`config.mk`:
```
export PLATFORM = ihp-sg13g2
export DESIGN_NAME = pwm_ramp_ctrl
export DESIGN_NICKNAME = d
export VERILOG_FILES = /design/src/rtl/pwm_ramp_pkg.sv /design/src/rtl/pwm_period_tick.sv /design/src/rtl/pwm_ramp_ctrl.sv
export SDC_FILE = /design/constraint.sdc
export NUM_CORES = 1
export LEC_CHECK = 0
export BUFFER_PORTS_ARGS = -buffer_cell sg13g2_buf_2
export CORE_MARGIN = 20
export CORE_UTILIZATION = 50
export DETAILED_ROUTE_END_ITERATION = 16
export GPL_TIMING_DRIVEN = 1
export PLACE_DENSITY_LB_ADDON = 0.25
export SYNTH_ARGS = -nofsm -noshare
export SYNTH_HDL_FRONTEND = slang
export SYNTH_SLANG_ARGS = --single-unit
```
`constraint.sdc`:
```
create_clock -name clk -period 3.1 [get_ports clk]
set_input_delay 0.62 -clock clk [delete_from_list [all_inputs] [get_ports clk]]
set_output_delay 0.62 -clock clk [all_outputs]
set_load 0.02 [all_outputs]
```
`src/rtl/pwm_ramp_pkg.sv`:
```
// Shared types and default widths for the PWM duty ramp controller.
package pwm_ramp_pkg;

  localparam int PWM_SIZE_DEF = 32;
  localparam int DIV_W_DEF    = 16;

  typedef enum logic {
    ST_IDLE = 1'b0,
    ST_RAMP = 1'b1
  } state_e;

endpackage

```
`src/rtl/pwm_period_tick.sv`:
```
// Free-running PWM period counter: counts 0..period-1 and flags the last cycle.
module pwm_period_tick
  import pwm_ramp_pkg::*;
#(
  parameter int PWM_SIZE = PWM_SIZE_DEF
) (
  input  logic                clk,
  input  logic                rst,
  input  logic                clr,
  input  logic [PWM_SIZE-1:0] period,
  output logic                tick
);

  logic [PWM_SIZE-1:0] cnt_q, cnt_d;
  logic                short_period;

  // A period of 0 or 1 has no room to count, so every cycle is the last one.
  assign short_period = (period <= PWM_SIZE'(1));
  assign tick         = short_period || (cnt_q == period - PWM_SIZE'(1));

  always_comb begin
    cnt_d = cnt_q + PWM_SIZE'(1);
    if (clr || tick) begin
      cnt_d = '0;
    end
  end

  always_ff @(posedge clk) begin
    if (rst) begin
      cnt_q <= '0;
    end else begin
      cnt_q <= cnt_d;
    end
  end

endmodule

```
`src/rtl/pwm_ramp_ctrl.sv`:
```
// Ramps a PWM duty value toward a target in steps aligned to period boundaries.
// Define PWM_RAMP_CLAMP_EN to clamp an accepted target to the accepted period.
module pwm_ramp_ctrl
  import pwm_ramp_pkg::*;
#(
  parameter int PWM_SIZE = PWM_SIZE_DEF,
  parameter int DIV_W    = DIV_W_DEF
) (
  input  logic                clk,
  input  logic                rst,
  input  logic                cfg_valid,
  output logic                cfg_ready,
  input  logic [PWM_SIZE-1:0] cfg_period,
  input  logic [PWM_SIZE-1:0] cfg_target,
  input  logic [PWM_SIZE-1:0] cfg_step,
  input  logic [DIV_W-1:0]    cfg_div,
  input  logic                abort,
  output logic [PWM_SIZE-1:0] pwm_period,
  output logic [PWM_SIZE-1:0] pwm_duty,
  output logic                period_tick,
  output logic                busy,
  output logic                done
);

  state_e              state_q, state_d;
  logic [PWM_SIZE-1:0] period_q, period_d;
  logic [PWM_SIZE-1:0] duty_q, duty_d;
  logic [PWM_SIZE-1:0] target_q, target_d;
  logic [PWM_SIZE-1:0] step_q, step_d;
  logic [DIV_W-1:0]    div_q, div_d;
  logic [DIV_W-1:0]    div_cnt_q, div_cnt_d;
  logic                done_q, done_d;

  logic                accept;
  logic [PWM_SIZE-1:0] target_lat;
  logic [PWM_SIZE-1:0] diff;
  logic                going_up;
  logic                div_last;
  logic                complete;

  assign accept = (state_q == ST_IDLE) && cfg_valid;

`ifdef PWM_RAMP_CLAMP_EN
  assign target_lat = (cfg_target > cfg_period) ? cfg_period : cfg_target;
`else
  assign target_lat = cfg_target;
`endif

  // Magnitude taken by ordered subtraction so it never wraps.
  assign going_up = (target_q >= duty_q);
  assign diff     = going_up ? (target_q - duty_q) : (duty_q - target_q);
  // div_q is always at least 1 while ramping, so the subtraction cannot underflow there.
  assign div_last = (div_cnt_q == div_q - DIV_W'(1));

  pwm_period_tick #(
    .PWM_SIZE(PWM_SIZE)
  ) u_period_tick (
    .clk   (clk),
    .rst   (rst),
    .clr   (accept),
    .period(period_q),
    .tick  (period_tick)
  );

  always_comb begin
    state_d   = state_q;
    period_d  = period_q;
    duty_d    = duty_q;
    target_d  = target_q;
    step_d    = step_q;
    div_d     = div_q;
    div_cnt_d = div_cnt_q;
    complete  = 1'b0;

    case (state_q)
      ST_IDLE: begin
        if (cfg_valid) begin
          period_d  = cfg_period;
          target_d  = target_lat;
          step_d    = cfg_step;
          div_d     = (cfg_div == '0) ? DIV_W'(1) : cfg_div;
          div_cnt_d = '0;
          state_d   = ST_RAMP;
        end
      end
      ST_RAMP: begin
        if (period_tick) begin
          if (duty_q == target_q) begin
            complete = 1'b1;
          end else if (div_last) begin
            div_cnt_d = '0;
            if ((step_q == '0) || (diff <= step_q)) begin
              duty_d   = target_q;
              complete = 1'b1;
            end else if (going_up) begin
              duty_d = duty_q + step_q;
            end else begin
              duty_d = duty_q - step_q;
            end
          end else begin
            div_cnt_d = div_cnt_q + DIV_W'(1);
          end
        end
        // A completing step takes precedence over a simultaneous abort.
        if (complete || abort) begin
          state_d = ST_IDLE;
        end
      end
      default: state_d = ST_IDLE;
    endcase

    done_d = complete;
  end

  always_ff @(posedge clk) begin
    if (rst) begin
      state_q   <= ST_IDLE;
      period_q  <= '0;
      duty_q    <= '0;
      target_q  <= '0;
      step_q    <= '0;
      div_q     <= '0;
      div_cnt_q <= '0;
      done_q    <= 1'b0;
    end else begin
      state_q   <= state_d;
      period_q  <= period_d;
      duty_q    <= duty_d;
      target_q  <= target_d;
      step_q    <= step_d;
      div_q     <= div_d;
      div_cnt_q <= div_cnt_d;
      done_q    <= done_d;
    end
  end

  assign cfg_ready  = (state_q == ST_IDLE);
  assign busy       = ~cfg_ready;
  assign done       = done_q;
  assign pwm_period = period_q;
  assign pwm_duty   = duty_q;

endmodule

```
==> run summary, run 1 <==
Outcome = finished, violations left
Violated checks = fanout limit, setup timing
Clk pwr share = 25.3%
Final hold viol count = 0
Hold Crit Depth = 1
Die Span Y = 300.4 µm
Die ar. = 90210 µm²
Crit Path Max Fanout = 7
Num CTS Buffers = 49
Comb power frac = 37.2%
Final Max Slew Viols = 0
Nets = 3792
Hold WS = 0.3090 ns
Ys Warns = 1
Mapped Area = 33890 µm²
RSZ-0062 raised after global routing = true
ANT cells = 0
Post-synthesis sequential area ratio = 28.04%
Worst endpoint required time = 3.35 ns
DP Area = 39660 µm²
Routed wire length = 89810 µm
WL per Instance = 24.38 µm
Max cap viols = 0
HP Class = reg2reg
Initial DRC count = 1511
Final setup viols = 38
Share of layout cells above drive strength 1 = 13.98%
Worst reg2reg setup slack = -0.78 ns
Relative slew slack = 81.75%
Critical path endpoint category = register
Largest net degree at the start of global routing = 17
CP max stage delay = 0.20 ns
Drt pass-1 iters = 6
Layout Skew = 0.01286 ns
Crit path DAT = 4.13 ns
Area contributors post-synth = dfrbpq_1 28%, nand2_1 8.4%, a21oi_1 6.9%, xnor2_1 6.6%, nor2_1 5.4%
Total negative slack = -24.75 ns
Total vias in the final route = 21967
Sw power = 2.677 mW
CTS tree = built
Std-Cell Core Area = 66870 µm²
Power density over cell area = 217.8 nW/µm²
Maximum level of the CTS H-tree = 5
Worst slew pin tran = 0.4576 ns
Initial antenna violation count = 0
Syn Area/Cell = 12.49 µm²
R2r endpoint = pwm_duty[2]
Final instance area = 43430 µm²
Post-synth top area share = 28.04%
# IOs = 184
Die width = 300.4 µm
Filler cells = 3553
Clock Latency Late Sink = 0.39 ns
P_leak = 1706 nW
Fmax achieved = 0.2576 GHz
GRT Util Overall = 12.80%
# Taps = 0
Internal power = 6.781 mW
Startpoint Class = register
Final Cycle Share = 125.2%
Total grt overflow = 0
Via-to-Cell Ratio = 5.963
Switching share of power = 28.30%
CTS Sinks = 194
Synth cell types = 40
Port bufs = 183
First-pass GRT wire length = 138600 µm
Clock-pin slew of the registers on the worst-case setup and hold paths = 0.03 ns
Reg2Reg Depth = 30
Crit Reg-Reg Startpoint = pwm_duty[5]
P&R area growth vs syn = 28.14%
Placer congestion estimate = 0.5668
Post-route antenna net violation count = 0
FF+latch count, synth = 194
Peak supply drop = 7.279 mV
Reg power frac = 37.5%
Hold EP = u_period_tick.cnt_q[0]
Root Buffer = buf_8
Min-delay src = u_period_tick.cnt_q[0]
CP max stage cell = dfrbpq_2
Max-fanout violation count = 1
HPWL Detailed = 71870 µm
Deepest clock path buffer count = 3
Residual DRC count = 0
Post-synth top area cell = dfrbpq_1
Initial Utilization = 50.68%
Final WS setup = -0.7826 ns
Tmin final = 3.883 ns
Overall power = 9.460 mW
Number of global-route vias before repair = 21033
Critical path type = reg2reg
Gate Count Post-Synth = 2714
Cell row count = 68
## metal layers
layer   up-vias  track usage [%]  part of all wire (%)  routed length, µm
Metal5        -                0                 0.066                 59
Metal4        8            1.152                   8.9               8023
Metal2     9870            32.45                    50              44820
Metal3     1118            19.10                    41              36900
Metal1    10971                -                     -                  -
## cells in the mapped netlist
cell and instances:
a21o_1 67, o21ai_1 183, inv_1 92, or4_1 17, nand4_1 42, nor2_2 3
a221oi_1 48, nor2_1 251, buf_4 29, or2_1 31, mux2_1 50, nor4_1 29
or3_1 18, and2_1 53, and3_2 2, nor3_1 76, nor2b_2 2, nand3_1 80
a21oi_1 259, buf_16 1, buf_1 198, nand2b_1 76, and3_1 19, nand2_2 3
nand2_1 392, nor2b_1 72, and4_1 8, a21oi_2 2, buf_2 84, dfrbpq_1 194
nor3_2 11, buf_8 17, xnor2_1 155, nand3b_1 15, a22oi_1 53, nor4_2 6
xor2_1 73, inv_4 1, tiehi 1, a21o_2 1
## logic make-up after synthesis
kind of cell,after synthesis,synth area share [%]
compound gates,613,18.22
xor+xnor,228,9.765
buf+inv,422,10.56
flops,194,28.04
mux,50,2.677
other cells,1,0.02141
simple gates,1206,30.71
## flip-flops by register name, indices dropped and copies added (netlist names)
name / flops
pwm_duty: 32
pwm_period: 32
step_q: 32
target_q: 32
u_period_tick.cnt_q: 32
div_cnt_q: 16
div_q: 16
done: 1
state_q: 1
## final cells by class
cell class | instances | area [µm²] | area share, %
clock inverters | 2 | 10.89 | 0.02507
clock buffers | 57 | 1562 | 3.597
flip-flops and latches | 194 | 9551 | 21.99
inverters | 93 | 540.7 | 1.245
tie cells | 194 | 1408 | 3.242
repair buffers | 1047 | 9032 | 20.80
multi-input cells | 2097 | 21320 | 49.10
## through the flow
stage                     cells  util, %  worst slack (ns)
after detailed placement   3470    59.31           -0.7725
after CTS                  3663    64.24           -0.5349
after global placement     3470    59.31           -0.6485
final                      3684    64.94           -0.7826
after floorplan            2907        -           -0.2665
after global routing       3684    64.94           -0.9532
## cell usage in the layout, fill, tap and decap left out, types with 48 or more instances in the layout
| cell type | n |
|---|---|
| a221oi_1 | 48 |
| nor2b_1 | 71 |
| nand2_1 | 379 |
| a21o_1 | 67 |
| dfrbpq_1 | 168 |
| xor2_1 | 73 |
| mux2_1 | 50 |
| a22oi_1 | 53 |
| o21ai_1 | 183 |
| nand2b_1 | 76 |
| buf_2 | 262 |
| tiehi | 194 |
| nand3_1 | 80 |
| a21oi_1 | 242 |
| buf_8 | 65 |
| inv_1 | 93 |
| xnor2_1 | 155 |
| nor2_1 | 237 |
| nor3_1 | 52 |
| buf_1 | 735 |
## critical path: cells and delay by family, from the launching register on
kind / cells / cell delay (ns)
buffers and inverters: 10 / 1.05
muxes: 1 / 0.17
DFF: 1 / 0.20
and+or+nand+nor: 9 / 1.06
AOI/OAI and AO/OA: 8 / 0.97
xor gates and xnor gates: 2 / 0.31
## worst max path at each step
| stage | slack, ns | to | start | cells past startpoint |
|---|---|---|---|---|
| after CTS | -0.53 | pwm_duty[31] | target_q[5] | 29 |
| after detailed placement | -0.77 | pwm_duty[30] | target_q[19] | 26 |
| final | -0.78 | pwm_duty[2] | pwm_duty[5] | 30 |
| after global placement | -0.65 | pwm_duty[30] | target_q[19] | 26 |
| after global routing | -0.95 | pwm_duty[2] | target_q[19] | 32 |
| after floorplan | -0.27 | pwm_duty[5] | pwm_duty[5] | 31 |
## power groups by stage
stage / Combinational, mW / Sequential [mW] / Clock (mW)
6_report: 3.52 / 3.55 / 2.39
5_1_grt: 3.79 / 3.56 / 2.53
4_1_cts: 3.31 / 3.55 / 2.42
3_5_place_dp: 2.91 / 3.58 / 0
3_3_place_gp: 2.82 / 3.57 / 0
2_1_floorplan: 2.03 / 3.56 / 0
## what timing repair did
item / in CTS / in global routing
hold buffers: 0 / 0
resized for setup: 101 / 68
pin swaps: 108 / 79
endpoints found under the setup margin: 37 / 55
setup buffers: 139 / 63
Power figures use the tool's default switching activity.
==> run 2, diff against run 1 <==
--- a/config.mk
+++ b/config.mk
@@ -5,6 +5,7 @@
 export SDC_FILE = /design/constraint.sdc
 export NUM_CORES = 1
 export LEC_CHECK = 0
+export ABC_AREA = 1
 export BUFFER_PORTS_ARGS = -buffer_cell sg13g2_buf_2
 export CORE_MARGIN = 20
 export CORE_UTILIZATION = 50
==> run 2 against run 1 <==
The run still ends with fanout limit, setup timing unresolved. Combinational power shrank 36%. Clock skew shrank 0.0025 ns. Final cell count shrank 8.8%. Flip-flop and latch count is the same. Sequential share of layout area grew 3.1 points. Cell area shrank 13%. Register-to-register slack lost 0.47 ns. Clock power is essentially flat.
==> run summary, run 2 <==
Startpoint Class = register
Max-fanout violation count = 1 (unchanged)
Total vias in the final route = 18509 (-16%)
Max cap viols = 0 (unchanged)
CTS tree = built
Deepest clock path buffer count = 3 (unchanged)
Final Cycle Share = 143.8% (+19 points)
Clock-pin slew of the registers on the worst-case setup and hold paths = 0.03 ns (about the same)
Worst slew pin tran = 0.3500 ns (-0.1076 ns)
Fmax achieved = 0.2243 GHz (-13%)
Largest net degree at the start of global routing = 17 (unchanged)
Most common cell in the netlist = inv_1
Std-Cell Core Area = 53680 µm² (-20%)
Tmin final = 4.459 ns (+0.5765 ns)
Maximum level of the CTS H-tree = 5 (unchanged)
Worst path most repeated cell = buf_1
Worst reg2reg setup slack = -1.25 ns (-0.47 ns)
Total grt overflow = 0 (unchanged)
Crit Path Max Fanout = 2 (-5)
Num CTS Buffers = 49 (unchanged)
Initial antenna violation count = 0 (unchanged)
Final setup viols = 83 (+120%)
CTS Sinks = 194 (unchanged)
Synth cell types = 37 (-7.5%)
P&R area growth vs syn = 39.26%
Cell row count = 61 (-10%)
Reg area = 9513 µm² (-0.40%)
FF+latch count, synth = 194 (unchanged)
Overall power = 8.209 mW (-13%)
Die width = 273.3 µm (-9.0%)
HP Class = reg2reg
Post-synth top area share = 34.93% (+6.9 points)
Critical path endpoint category = output port
Clk pwr share = 28.8% (+3.5 points)
Reg power frac = 43.7% (+6.2 points)
Placer congestion estimate = 0.5770 (+1.8%)
WL per Instance = 21.96 µm (-9.9%)
Final Max Slew Viols = 0 (unchanged)
P_leak = 1210 nW (-29%)
# IOs = 184 (unchanged)
# Taps = 0 (unchanged)
Gate Count Post-Synth = 2261 (-17%)
Port bufs = 183 (unchanged)
Outcome = finished, violations left
Comb power frac = 27.5% (-9.7 points)
Sw power = 2.230 mW (-17%)
Peak supply drop = 5.277 mV (-28%)
WP buf/inv = 17 (+7)
Internal power = 5.978 mW (-12%)
CP max stage delay = 0.19 ns (about the same)
Share of layout cells above drive strength 1 = 15.00% (+1.0 points)
Post-synthesis sequential area ratio = 34.93% (+6.9 points)
Root Buffer = buf_8
Relative slew slack = 86.04% (+4.3 points)
Die ar. = 74670 µm² (-17%)
Initial Utilization = 50.68% (about the same)
Area contributors post-synth = dfrbpq_1 35%, a21oi_1 8.3%, nor2_1 8.1%, nand2_1 7.7%, xnor2_1 7.3%
RSZ-0062 raised after global routing = true
Worst endpoint required time = 2.48 ns (-0.87 ns)
Top cells by count, synth = 340 x inv_1, 305 x nor2_1, 290 x nand2_1
Commonest non-fill, non-tap cell in the layout = buf_1
Cell family with most CP delay = simple AND/OR/NAND/NOR gates
Multi-input gate area in the final layout = 15230 µm² (-29%)
DP Area = 34350 µm² (-13%)
Ys Warns = 1 (unchanged)
CP max stage cell = dfrbpq_2
Post-synth top area cell = dfrbpq_1
Most frequent cells in the layout = 708 x buf_1, 334 x inv_1, 280 x nor2_1
Final instance area = 37890 µm² (-13%)
Drt pass-1 iters = 5 (-1)
Residual DRC count = 0 (unchanged)
Mapped Area = 27210 µm² (-20%)
ANT cells = 0 (unchanged)
GRT Util Overall = 12.70% (-0.11 points)
HPWL Detailed = 57580 µm (-20%)
Power density over cell area = 216.7 nW/µm² (-0.53%)
Post-route antenna net violation count = 0 (unchanged)
Number of global-route vias before repair = 17684 (-16%)
Die Span Y = 273.3 µm (-9.0%)
Critical path type = reg2out
Final WS setup = -1.359 ns (-0.5765 ns)
Nets = 3477 (-8.3%)
First-pass GRT wire length = 112400 µm (-19%)
Violated checks = fanout limit, setup timing
Initial DRC count = 1124 (-26%)
Crit path DAT = 3.84 ns (-0.29 ns)
Routed wire length = 73820 µm (-18%)
Via-to-Cell Ratio = 5.507 (-7.6%)
Layout Skew = 0.01036 ns (-0.002499 ns)
Count of hold-fix buffers inserted at cts = 0 (unchanged)
Syn Area/Cell = 12.03 µm² (-3.6%)
Filler cells = 2715 (-24%)
Ys flop type = dfrbpq_1
Switching share of power = 27.17% (-1.1 points)
Final hold viol count = 0 (unchanged)
Clock Latency Late Sink = 0.38 ns (about the same)
[run 2: cell count changes after synthesis, moves of 33 or more]
cell / change
inv_1: +248
buf_1: -129
nand2_1: -102
buf_2: -67
a21o_1: -56
nor2_1: +54
xor2_1: -53
mux2_1: -48
nand2b_1: -45
and2_1: -37
nor2b_1: -33
[run 2: per-stage QoR]
stage | TNS, ns | instances | utilization, % | setup WS (ns) | hold slack [ns]
finish | -79.62 | 3361 | 70.58 | -1.359 | 0.2993
global route | -105.90 | 3361 | 70.58 | -1.661 | 0.3217
CTS | -57.53 | 3351 | 69.25 | -1.031 | 0.2994
detailed placement | -55.22 | 3178 | 63.99 | -0.8769 | 0.2906
global placement | -43.05 | 3178 | 63.99 | -0.8021 | 0.2886
floorplan | -46.32 | 2454 | - | -0.8518 | 0.2736
[run 2: cells by family after synthesis]
kind of cell,Yosys count,synth area share [%]
XOR/XNOR,156,8.323
AND/OR/NAND/NOR,924,27.77
other,1,0.02668
multiplexers,2,0.1334
AO/OA/AOI/OAI,512,17.84
flip-flops,194,34.93
buffers and inverters,472,10.97
[run 2: layout make-up]
class / instances / share of cell area [%]
clock buffer: 49 / 3.970
clock inverter: 2 / 0.02873
inverter: 372 / 5.632
multi-input combinational: 1594 / 40.19
sequential: 194 / 25.11
tie: 194 / 3.716
timing repair buffer: 956 / 21.35
[run 2: path summary, 6_finish.rpt]
kind                 start             to  depth (start not counted)
max          pwm_period[1]    period_tick                         36
min              div_q[15]      div_q[15]                          2
max reg2reg  pwm_period[1]  div_cnt_q[15]                         47
min reg2reg      div_q[15]      div_q[15]                          2
[run 2: worst min-delay path: cells and delay by family, from the launching register on]
kind / cells / cell delay, ns
buffers and inverters: 1 / 0.04
DFF: 1 / 0.18
AOI/OAI and AO/OA: 1 / 0.05
[run 2: repair_timing]
item,CTS,global route
resized for setup,60,111
pin swaps,27,68
endpoints found under the setup margin,83,83
setup buffers,141,37
[run 2: layer usage]
layer	GRT usage (%)	share of wire [%]	wire length (µm)
Metal5	0	0.047	35
Metal4	0.7998	7.1	5271
Metal3	18.61	41	29980
Metal2	32.93	52	38530
[run 2: power by group through the flow]
stage / clock network (mW) / logic, mW / registers (mW)
2_1_floorplan: 0 / 1.27 / 3.61
3_3_place_gp: 0 / 2.01 / 3.61
3_5_place_dp: 0 / 2.06 / 3.61
4_1_cts: 2.39 / 2.13 / 3.58
5_1_grt: 2.49 / 2.47 / 3.59
6_report: 2.36 / 2.26 / 3.59
